[config.mk]
export PLATFORM = ihp-sg13g2
export DESIGN_NAME = switch_bounce_gen
export DESIGN_NICKNAME = d
export VERILOG_FILES = /design/src/rtl/switch_gen_pkg.sv /design/src/rtl/switch_bounce_gen_lfsr16.sv /design/src/rtl/switch_bounce_gen.sv
export SDC_FILE = /design/constraint.sdc
export NUM_CORES = 1
export LEC_CHECK = 0
export BUFFER_PORTS_ARGS = -buffer_cell sg13g2_buf_2
export CORE_MARGIN = 20
export CORE_UTILIZATION = 56
export CTS_CLUSTER_SIZE = 4
export DETAILED_ROUTE_END_ITERATION = 8
export PLACE_DENSITY = 0.77
export SLEW_MARGIN = 30
export SYNTH_ARGS = -nofsm -noshare
export SYNTH_HDL_FRONTEND = slang
export SYNTH_SLANG_ARGS = --single-unit
export TNS_END_PERCENT = 10
[constraint.sdc]
create_clock -name clk -period 2.8 [get_ports clk]
set_input_delay 0.56 -clock clk [delete_from_list [all_inputs] [get_ports clk]]
set_output_delay 0.56 -clock clk [all_outputs]
set_load 0.01 [all_outputs]
[src/rtl/switch_gen_pkg.sv]
// ============================================================================
// switch_gen_pkg : shared types and constants for the switch bounce generator
// Revision: 1.0
// ============================================================================
`default_nettype none

package switch_gen_pkg;

  typedef enum logic [2:0] {
    IDLE       = 3'd0,
    TRANSIT    = 3'd1,
    BNC_CLOSED = 3'd2,
    BNC_OPEN   = 3'd3,
    SETTLE     = 3'd4
  } state_t;

  localparam logic [15:0] LFSR_MASK = 16'hB400;

  // Contact lines are active-low: a closed contact pulls its line to 0.
  localparam logic CLOSED = 1'b0;
  localparam logic OPEN   = 1'b1;

  // Bounce length from the low WIDTH bits of the LFSR; a zero field becomes 1.
  function automatic logic [15:0] bounce_len(input logic [15:0] q,
                                             input int unsigned width);
    logic [15:0] mask;
    logic [15:0] len;
    mask = (width >= 16) ? 16'hFFFF : ((16'h0001 << width) - 16'h0001);
    len  = q & mask;
    if (len == 16'h0000) begin
      len = 16'h0001;
    end
    return len;
  endfunction

endpackage

`default_nettype wire

[src/rtl/switch_bounce_gen_lfsr16.sv]
// ============================================================================
// lfsr16 : free-running 16-bit Galois LFSR, restarts from seed on reset
// Revision: 1.0
// ============================================================================
`default_nettype none

module lfsr16
  import switch_gen_pkg::*;
(
  input  logic        clk,
  input  logic        rst_n,
  input  logic [15:0] seed,
  output logic [15:0] q
);

  logic [15:0] lfsr_q;
  logic [15:0] lfsr_d;
  logic [15:0] seed_safe;

  // An all-zero state would lock up, so a zero seed is forced to 1.
  always_comb begin
    seed_safe = (seed == 16'h0000) ? 16'h0001 : seed;
    lfsr_d    = lfsr_q >> 1;
    if (lfsr_q[0]) begin
      lfsr_d = lfsr_d ^ LFSR_MASK;
    end
  end

  always_ff @(posedge clk or negedge rst_n) begin
    if (!rst_n) begin
      lfsr_q <= seed_safe;
    end else begin
      lfsr_q <= lfsr_d;
    end
  end

  assign q = lfsr_q;

endmodule

`default_nettype wire

[src/rtl/switch_bounce_gen.sv]
// ============================================================================
// switch_bounce_gen : SPDT switch model with break-before-make and LFSR bounce
// Revision: 1.0
// ============================================================================
`default_nettype none

module switch_bounce_gen
  import switch_gen_pkg::*;
#(
  parameter int          TRANSIT_CYCLES = 16,
  parameter int          SETTLE_CYCLES  = 8,
  parameter int          BOUNCES        = 4,
  parameter int          BOUNCE_W       = 4,
  parameter logic [15:0] LFSR_SEED      = 16'hACE1
) (
  input  logic       clk,
  input  logic       rst_n,
  input  logic       start,
  input  logic       bounce_en,
  output logic       a,
  output logic       b,
  output logic       pos,
  output logic       busy,
  output logic       done,
  output logic [3:0] throws
);

  localparam logic [15:0] TRANSIT_LOAD = 16'(TRANSIT_CYCLES - 1);
  localparam logic [15:0] SETTLE_LOAD  = 16'(SETTLE_CYCLES - 1);
  localparam logic [3:0]  BOUNCES_N    = 4'(BOUNCES);

  state_t      state_q, state_d;
  logic [15:0] phase_q, phase_d;
  logic [3:0]  bnc_cnt_q, bnc_cnt_d;
  logic        bnc_en_q, bnc_en_d;
  logic        a_q, a_d;
  logic        b_q, b_d;
  logic        pos_q, pos_d;
  logic        busy_q, busy_d;
  logic        done_q, done_d;
  logic [3:0]  throws_q, throws_d;

  logic [15:0] lfsr_val;
  logic [15:0] bnc_load;
  logic        phase_zero;
  logic        bnc_last;

  lfsr16 u_lfsr (
    .clk   (clk),
    .rst_n (rst_n),
    .seed  (LFSR_SEED),
    .q     (lfsr_val)
  );

  assign bnc_load   = bounce_len(lfsr_val, BOUNCE_W) - 16'h0001;
  assign phase_zero = (phase_q == 16'h0000);
  assign bnc_last   = ((bnc_cnt_q + 4'd1) == BOUNCES_N);

  always_ff @(posedge clk or negedge rst_n) begin
    if (!rst_n) begin
      state_q   <= IDLE;
      phase_q   <= 16'h0000;
      bnc_cnt_q <= 4'd0;
      bnc_en_q  <= 1'b0;
      a_q       <= CLOSED;
      b_q       <= OPEN;
      pos_q     <= 1'b0;
      busy_q    <= 1'b0;
      done_q    <= 1'b0;
      throws_q  <= 4'd0;
    end else begin
      state_q   <= state_d;
      phase_q   <= phase_d;
      bnc_cnt_q <= bnc_cnt_d;
      bnc_en_q  <= bnc_en_d;
      a_q       <= a_d;
      b_q       <= b_d;
      pos_q     <= pos_d;
      busy_q    <= busy_d;
      done_q    <= done_d;
      throws_q  <= throws_d;
    end
  end

  // Next state: every timed state counts phase down to zero, then moves on.
  always_comb begin
    state_d   = state_q;
    phase_d   = phase_q;
    bnc_cnt_d = bnc_cnt_q;
    bnc_en_d  = bnc_en_q;
    case (state_q)
      IDLE: begin
        if (start) begin
          state_d   = TRANSIT;
          phase_d   = TRANSIT_LOAD;
          bnc_cnt_d = 4'd0;
          bnc_en_d  = bounce_en;
        end
      end
      TRANSIT: begin
        if (!phase_zero) begin
          phase_d = phase_q - 16'h0001;
        end else if (bnc_en_q && (BOUNCES_N != 4'd0)) begin
          state_d = BNC_CLOSED;
          phase_d = bnc_load;
        end else begin
          state_d = SETTLE;
          phase_d = SETTLE_LOAD;
        end
      end
      BNC_CLOSED: begin
        if (!phase_zero) begin
          phase_d = phase_q - 16'h0001;
        end else begin
          state_d = BNC_OPEN;
          phase_d = bnc_load;
        end
      end
      BNC_OPEN: begin
        if (!phase_zero) begin
          phase_d = phase_q - 16'h0001;
        end else begin
          bnc_cnt_d = bnc_cnt_q + 4'd1;
          if (bnc_last) begin
            state_d = SETTLE;
            phase_d = SETTLE_LOAD;
          end else begin
            state_d = BNC_CLOSED;
            phase_d = bnc_load;
          end
        end
      end
      SETTLE: begin
        if (!phase_zero) begin
          phase_d = phase_q - 16'h0001;
        end else begin
          state_d = IDLE;
        end
      end
      default: begin
        state_d = IDLE;
      end
    endcase
  end

  // Outputs: pos_q names the closed contact, so the other one is the closer.
  always_comb begin
    a_d      = a_q;
    b_d      = b_q;
    pos_d    = pos_q;
    busy_d   = busy_q;
    done_d   = 1'b0;
    throws_d = throws_q;
    case (state_q)
      IDLE: begin
        if (start) begin
          busy_d = 1'b1;
          if (pos_q) begin
            b_d = OPEN;
          end else begin
            a_d = OPEN;
          end
        end
      end
      TRANSIT, BNC_OPEN: begin
        if (phase_zero) begin
          if (pos_q) begin
            a_d = CLOSED;
          end else begin
            b_d = CLOSED;
          end
        end
      end
      BNC_CLOSED: begin
        if (phase_zero) begin
          if (pos_q) begin
            a_d = OPEN;
          end else begin
            b_d = OPEN;
          end
        end
      end
      SETTLE: begin
        if (phase_zero) begin
          pos_d    = ~pos_q;
          throws_d = throws_q + 4'd1;
          done_d   = 1'b1;
          busy_d   = 1'b0;
        end
      end
      default: begin
        done_d = 1'b0;
      end
    endcase
  end

  assign a      = a_q;
  assign b      = b_q;
  assign pos    = pos_q;
  assign busy   = busy_q;
  assign done   = done_q;
  assign throws = throws_q;

endmodule

`default_nettype wire
# After elaboration in Yosys (flattened, before gate mapping)
# Index checks and enable logic that the tools add are counted.
# op_classes
add_sub_neg	4
eq_ne	18
muxes	38
bitwise_logic	2
n_reduce_logical	16
# op_table
op	count
two-way mux 16 bit	8
case mux 16 bit (5 select lines)	1
logical NOT 16 bit	2
inequality test 2 bit (second input constant)	13
two-way mux 3 bit	7
subtractor 16 x 1 -> 16 bit (second input constant)	1
case mux 3 bit (5 select lines)	1
two-way mux 1 bit	14
AND reduction 7 bit	2
two-way mux 4 bit	3
AND reduction 3 bit	3
adder 4 x 1 -> 4 bit (second input constant)	2
case mux 4 bit (2 select lines)	1
== test 3 x 2 -> 1 bit (second input constant)	2
case mux 1 bit (3 select lines)	2
AND reduction 5 bit	1
nonzero test 5 bit	1
subtractor 4 x 1 -> 5 bit (second input constant)	1
== test 4 x 3 -> 1 bit (second input constant)	1
inverter 3 -> 4 bit	1
AND reduction 2 bit	2
nonzero test 2 bit	2
== test 3 x 1 -> 1 bit (second input constant)	1
== test 3 bit (second input constant)	1
5 further kinds	5
# totals
register_bits	49

# Logic depth before layout (Yosys ltp)
# Gate-level depths: netlist (run 1).
# logic_depth
word_depth	6
depth_mapped	7

# Worst setup path before layout (run 1)
# Ideal clock, no wire load.
# synth_path
path_type	reg2reg
from	register phase_q[0]
to	register bnc_cnt_q[3]
setup_ns	0.125
arrival_ns	1.124
required_time_ns	2.675
slack_ns	1.551
path_stages_with_launch	7
path_buffers	1
period_less_slack_ns	1.249
cell_sequence	dfrbpq_1 > nor3_2 > nand4_1 > buf_4 > nor4_1 > a21o_1 > a21oi_1
# synth_between
elab_chain_len	3
# synth_lines
item	line	text
from (decl)	switch_bounce_gen.sv:33	logic [15:0] phase_q, phase_d;
from (signal assigned)	switch_bounce_gen.sv:73	phase_q <= phase_d;
logical NOT 16 bit	switch_bounce_gen.sv:56	assign phase_zero = (phase_q == 16'h0000);
inequality test 2 bit (no line)	--	
AND reduction 3 bit (no line)	--	
to (signal assigned)	switch_bounce_gen.sv:74	bnc_cnt_q <= bnc_cnt_d;
to (decl)	switch_bounce_gen.sv:34	logic [3:0] bnc_cnt_q, bnc_cnt_d;
# No other way between the ends.
# A chain may end at the register's enable or synchronous reset.

# Final worst setup path (run 1)
# layout_path
from	register phase_q[0]
to	register throws_q[3] (netlist: throws[3])
# layout_between
elab_chain_len	2
# layout_lines
item	line	text
logical NOT 16 bit	switch_bounce_gen.sv:56	
AND reduction 2 bit (no line)	--	
to (signal assigned)	switch_bounce_gen.sv:81	throws_q <= throws_d;
to (decl)	switch_bounce_gen.sv:41	logic [3:0] throws_q, throws_d;
# No other way between the ends.

==> results of run 1 <==
worst max-delay path: cells and delay by family (launching register included):
kind / cells / cell delay [ps]
simple gates: 4 / 1060
flops: 1 / 230
buf+inv: 1 / 160
xor+xnor: 1 / 120
area by class of cell:
cell class / count / share of cell area, %
clock buffers: 9 / 2.78
clock inverters: 7 / 0.810
inverters: 23 / 2.66
multi-input cells: 169 / 37.8
flip-flops and latches: 49 / 51.0
repair buffers: 29 / 4.94
Yosys cell counts, drive strengths merged:
library cell  number  area share, %
a21o              11            3.2
a21oi             23            4.8
a221oi             6            2.0
a22oi              1           0.25
and2               3           0.62
and3               2           0.58
and4               2           0.66
buf                9            1.9
dfrbpq            49             55
inv               23            2.9
mux2               5            2.1
nand2             17            2.8
nand2b             9            1.9
nand3              9            1.9
nand3b             2           0.58
nand4              5            1.2
nor2              11            2.0
nor2b              3           0.62
nor3              10            2.4
nor4               9            2.7
o21ai             22            4.5
or2                3           0.62
or3                3           0.87
xnor2             10            3.3
xor2               3           0.99
power by group through the flow:
stage	Clock [mW]	Combinational, mW	Sequential [mW]
4_1_cts	0.295	0.0129	0.896
6_report	0.286	0.0125	0.897
3_5_place_dp	0	0.0130	0.908
5_1_grt	0.317	0.0138	0.895
2_1_floorplan	0	0.0000245	0.909
3_3_place_gp	0	0.0125	0.908
sequential cells by signal, summed over array words and instances (netlist names):
name       count
phase_q       16
b              1
busy           1
throws         4
a              1
bnc_cnt_q      4
pos            1
done           1
u_lfsr.q      16
bnc_en_q       1
state_q        3
worst paths after layout:
kind / start / slack [ps] / cells past startpoint / endpoint
hold reg to reg: u_lfsr.q[9] / 200 / 0 / u_lfsr.q[8]
min in group asynchronous: rst_n / 570 / 1 / u_lfsr.q[8]
setup / recovery: phase_q[0] / 1120 / 6 / throws[3]
max in group asynchronous: rst_n / 1670 / 3 / phase_q[1]
setup reg to reg: phase_q[0] / 1120 / 6 / throws[3]
hold / removal: u_lfsr.q[9] / 200 / 0 / u_lfsr.q[8]
cell families (layout without fill, tap and decap cells):
group | count (synthesis) | in the layout | synth area share (%)
AO/OA/AOI/OAI | 63 | 63 | 14.7
flip-flops | 49 | 49 | 54.7
buffers and inverters | 32 | 68 | 4.80
AND/OR/NAND/NOR | 88 | 88 | 19.4
XOR/XNOR | 13 | 13 | 4.30
multiplexers | 5 | 5 | 2.07
metal layers:
layer,vias up,GRT usage [%],share of wire [%]
Metal1,981,-,-
Metal2,865,15.7,50
Metal3,61,9.93,44
Metal4,2,0.520,5.8
Metal5,-,0,0.26
cells in the final DEF, fill, tap and decap left out, drive strengths merged:
master / netlist / layout
nor2: 11 / 11
xnor2: 10 / 10
nand4: 5 / 5
buf: 9 / 38
and3: 2 / 2
dfrbpq: 49 / 49
nand3: 9 / 9
mux2: 5 / 5
or3: 3 / 3
nand3b: 2 / 2
nand2: 17 / 17
xor2: 3 / 3
nor2b: 3 / 3
nor3: 10 / 10
inv: 23 / 30
o21ai: 22 / 22
or2: 3 / 3
a21o: 11 / 11
nor4: 9 / 9
a221oi: 6 / 6
and2: 3 / 3
nand2b: 9 / 9
a22oi: 1 / 1
a21oi: 23 / 23
and4: 2 / 2
through the flow:
stage / std cells / setup WS [ps]
finish: 286 / 1120
global route: 286 / 930
CTS: 286 / 1120
detailed placement: 270 / 1130
global placement: 270 / 1230
floorplan: 250 / 1550
==> flow_summary.json, run 1 <==
{
  "p_sw_share_pct": 14.2,
  "slew_viol_final": 0,
  "cp-end-kind": "register",
  "drt_iter0_markers": 149,
  "wl_metal4_um": 398,
  "hpwl_um": 5110,
  "p_leak_nw": 185,
  "cts_tree": "done",
  "routed_wl_um": 6910,
  "crit_path_top_delay_cell": "nand4_1",
  "pwr-share-clk_pct": 23.9,
  "track_usage_pct": 6.36,
  "finish.utilization_pct": 64.1,
  "area_growth_pct": 7.19,
  "rsz0062_at_grt": "false",
  "initial_core_util_pct": 59.8,
  "vias_per_cell": 6.67,
  "synth-seq-cells": 49,
  "yosys_warnings": 1,
  "combPwrFrac_pct": 1.0,
  "clkSlewWorstSetupHoldPaths_ps": 50,
  "tightest_slew_ps": 382,
  "internal_power_mw": 1.03,
  "finalClockSkew_ps": 7.02,
  "finalHoldViolations": 0,
  "fin_crit_sh_pct": 60.1,
  "netlist-cell-type-count": 30,
  "htreeDepth": 3,
  "share_seq_of_total_power_pct": 75.0,
  "fmax_ghz": 0.594,
  "power_mw": 1.20,
  "chipWidth_um": 129,
  "peakVddDrop_v": 0.00327,
  "syn_nets": 254,
  "yosysSeqAreaShare_pct": 54.7,
  "antenna_found_initial": 0,
  "nWellTaps": 0,
  "worst_hold_slack_ps": 198,
  "cp.required_ps": 2920,
  "root_buffer": "buf_4",
  "grt_pass1_wl_um": 11700,
  "finalSetupViolCount": 0,
  "post-route-drc-count": 0,
  "fill_cells": 373,
  "ctsResizeCount": 0,
  "cts_setup_buffers": 0,
  "via_count": 1909,
  "grt_max_degree": 9,
  "numPortBuffers": 12,
  "ant_nets": 0,
  "clk_latency_ps": 230,
  "metal3_length_um": 3060,
  "power.switching_mw": 0.170,
  "min_period_ps": 1680,
  "regArea_um2": 2400,
  "multi_input_area_um2": 1780,
  "firstDrtPassIters": 4,
  "critPathKind": "reg2reg",
  "hp-class": "reg2reg",
  "cp_max_fo": 7,
  "cp_data_arrival_time_ps": 1800,
  "core_area_um2": 7340,
  "clock-sinks": 49,
  "io_pins": 13,
  "maxCapViolations": 0,
  "grt_pass1_vias": 1952,
  "design_area_um2": 4700,
  "antennaDiodeCount": 0,
  "tns_ps": 0,
  "synth_area_per_cell_um2": 17.6,
  "wl_metal2_um": 3440,
  "dieArea_um2": 16500,
  "postCtsHoldBufs": 0,
  "drv_fanout": 0,
  "critPathMaxStageDelay_ps": 350,
  "drive_gt1_share_pct": 9.44,
  "start_kind": "register",
  "p_per_area_nw_per_um2": 254,
  "nNetsFinal": 285,
  "status": "finished, final reports clean",
  "crit_chain": "nor3_2 > buf_1 > nand4_1 > nor3_2 > nand4_1 > xnor2_1",
  "cts-buffers-inserted": 9,
  "die_h_um": 129,
  "clockBufferDepth": 2,
  "rows": 22,
  "gp_congestion": 0.478,
  "place_area_um2": 4540,
  "slew_headroom_pct": 84.8,
  "avgRoutedWirePerCell_um": 24.2,
  "syn_area_um2": 4390,
  "overflow": 0,
  "synth_cells": 250
}
Power figures use the tool's default switching activity.
==> run 2, diff against run 1 <==
--- a/config.mk
+++ b/config.mk
@@ -5,6 +5,7 @@
 export SDC_FILE = /design/constraint.sdc
 export NUM_CORES = 1
 export LEC_CHECK = 0
+export ABC_AREA = 1
 export BUFFER_PORTS_ARGS = -buffer_cell sg13g2_buf_2
 export CORE_MARGIN = 20
 export CORE_UTILIZATION = 56
==> constraint.sdc (replaced) <==
create_clock -name clk -period 1.63 [get_ports clk]
set_input_delay 0.326 -clock clk [delete_from_list [all_inputs] [get_ports clk]]
set_output_delay 0.326 -clock clk [all_outputs]
set_load 0.01 [all_outputs]
==> run 2 against run 1 <==
  * The run now ends with negative setup slack unresolved
  * Largest power group unchanged
  * Highest routed layer is now Metal4
  * Sequential power up 130%
  * Critical endpoint is now phase_q[13]
  * Sequential cell count unchanged
  * Fmax up 2.4%
==> flow_summary.json, run 2 <==
{
  "antennaDiodeCount": 0,
  "io_pins": 13,
  "peakVddDrop_v": 0.00675,
  "metal3_length_um": 2710,
  "routed_wl_um": 6150,
  "clk_latency_ps": 240,
  "cpMostUsedCell": "nand4_1",
  "fin_crit_sh_pct": 101,
  "finalSetupViolCount": 13,
  "r2r_start": "phase_q[0]",
  "whs_path_depth": 0,
  "slew_viol_final": 0,
  "final_common_cell": "dfrbpq_1",
  "root_buffer": "buf_4",
  "nNetsFinal": 323,
  "multi_input_area_um2": 1610,
  "overflow": 0,
  "p_leak_nw": 173,
  "antenna_found_initial": 0,
  "post-place-cells": 303,
  "clkSlewWorstSetupHoldPaths_ps": 50,
  "synth_largest_area_cell": "dfrbpq_1",
  "hold_end": "u_lfsr.q[3]",
  "rows": 22,
  "clock-sinks": 49,
  "final_cells": 324,
  "grt_pass1_wl_um": 10200,
  "vias_per_cell": 5.50,
  "postCtsHoldBufs": 0,
  "finalHoldViolations": 0,
  "internal_power_mw": 2.72,
  "fill_cells": 346,
  "crit_chain": "nor2_2 > nand4_1 > nor3_2 > nand4_1 > nor3_2 > nand4_1 > nor2_2 > nand2_2 > nand2_2 > inv_4 > buf_8 > nor2_1 > nor2_1",
  "pwr-share-clk_pct": 12.7,
  "failed_checks": "negative setup slack",
  "avgRoutedWirePerCell_um": 19.0,
  "combPwrFrac_pct": 32.5,
  "regArea_um2": 2400,
  "area_growth_pct": 15.2,
  "gp_congestion": 0.468,
  "hp-class": "reg2reg",
  "wl_metal4_um": 128,
  "synth_common_cells": "dfrbpq_1 (49), nor2_1 (41), nand2_1 (37)",
  "wl_metal2_um": 3310,
  "cts-buffers-inserted": 9,
  "die_h_um": 127,
  "netlist-cell-type-count": 23,
  "synth_cells": 260,
  "rsz0062_at_grt": "true",
  "status": "complete, but fails checks",
  "post-route-drc-count": 0,
  "p_sw_share_pct": 28.8,
  "yosys_warnings": 1,
  "dpl_worst_slack_ps": -23.3,
  "power_mw": 3.82,
  "synth-seq-cells": 49,
  "core_area_um2": 7190,
  "fmax_ghz": 0.608,
  "ant_nets": 0,
  "finalClockSkew_ps": 4.77,
  "numPortBuffers": 12,
  "hp-start": "u_lfsr.q[4]",
  "grt_pass1_vias": 1815,
  "via_count": 1782,
  "start_kind": "register",
  "synthMostInstantiatedCell": "dfrbpq_1",
  "clockBufferDepth": 2,
  "drt_iter0_markers": 61,
  "crit_path_top_delay_cell": "dfrbpq_2",
  "cts_tree": "done",
  "finish.utilization_pct": 67.7,
  "share_seq_of_total_power_pct": 54.7,
  "drive_gt1_share_pct": 17.9,
  "hpwl_um": 4580,
  "maxCapViolations": 0,
  "timing.rr.end": "phase_q[13]",
  "rr_worst_depth": 13,
  "firstDrtPassIters": 4,
  "p_per_area_nw_per_um2": 785,
  "ys.flop_type": "dfrbpq_1",
  "cp-end-kind": "register",
  "power.switching_mw": 1.10,
  "track_usage_pct": 5.72,
  "syn_nets": 264,
  "chipWidth_um": 127,
  "cp_data_arrival_time_ps": 1770,
  "fin_ws_ps": -13.9,
  "grt_max_degree": 9,
  "tightest_slew_ps": 284,
  "critPathKind": "reg2reg",
  "highest_layer": "Metal4",
  "cp_max_fo": 7,
  "path_buf_inv": 2,
  "yosysTopAreaCellShare_pct": 56.9,
  "dieArea_um2": 16100,
  "htreeDepth": 3,
  "r2r_setup_slack_ps": -10,
  "critPathMaxStageDelay_ps": 190,
  "path_depth": 13,
  "nWellTaps": 0,
  "tns_ps": -89.3,
  "yosysSeqAreaShare_pct": 56.9,
  "drv_fanout": 0,
  "final_cell_mix": "dfrbpq_1 (48), inv_1 (40), nor2_1 (38), nand2_1 (30), buf_1 (28)",
  "slew_headroom_pct": 88.7,
  "min_period_ps": 1640,
  "cp.required_ps": 1750,
  "initial_core_util_pct": 58.7,
  "syn_area_um2": 4220,
  "critPathTopFamily": "simple AND/OR/NAND/NOR gates",
  "synth_area_per_cell_um2": 16.2,
  "yosys-top-cells-area": "dfrbpq_1 (57%), nor2_1 (7.1%), nand2_1 (6.4%)"
}
## run 2: cells by family (layout without fill, tap and decap cells)
family | count (synthesis) | after routing | share of synthesized area, %
buffers and inverters | 39 | 103 | 6.15
flip-flops | 49 | 49 | 56.9
XOR/XNOR | 17 | 17 | 5.85
AND/OR/NAND/NOR | 117 | 117 | 22.8
AO/OA/AOI/OAI | 38 | 38 | 8.34
## run 2: layout make-up
class                           instances  area share [%]
Sequential cell                        49            49.4
Multi-Input combinational cell        172            33.2
Timing Repair Buffer                   52            9.82
Inverter                               35            4.07
Clock buffer                            9            2.69
Clock inverter                          7           0.784
## run 2: metal layers
| layer | vias up | GRT usage, % |
|---|---|---|
| Metal5 | - | 0 |
| Metal4 | 0 | 0 |
| Metal3 | 26 | 8.77 |
| Metal1 | 985 | - |
| Metal2 | 771 | 14.9 |
## run 2: how the worst max path moves through the flow
stage | endpoint | slack [ps] | startpoint
after floorplan | phase_q[10] | -170 | phase_q[0]
after global placement | phase_q[8] | 1 | phase_q[0]
after detailed placement | bnc_cnt_q[1] | -20 | phase_q[0]
after CTS | a | -30 | phase_q[0]
after global routing | phase_q[2] | -190 | phase_q[0]
final | phase_q[13] | -10 | phase_q[0]
## run 2: per-stage QoR
step | cell area, µm² | hold WS, ps
floorplan | 4220 | 184
global placement | 4590 | 185
detailed placement | 4590 | 188
CTS | 4760 | 202
global route | 4860 | 205
finish | 4860 | 201
## run 2: timing repair
action	in CTS	in global routing
gates cloned	0	0
gates resized for setup	2	16
setup endpoints to repair	14	30
setup buffers	0	5
pin swaps	0	4
## run 2: worst reg2reg max path: cells and delay by family (launching register included)
kind	cells	stage delay (ps)
simple gates	11	1230
buf+inv	2	120
flops	1	190
## run 2: power by group through the flow
stage	combinational, mW	clock (mW)	sequential (mW)
finish	1.24	0.485	2.09
global placement	1.14	0	2.10
detailed placement	1.17	0	2.11
CTS	1.18	0.500	2.09
floorplan	0.825	0	2.10
global route	1.40	0.543	2.10
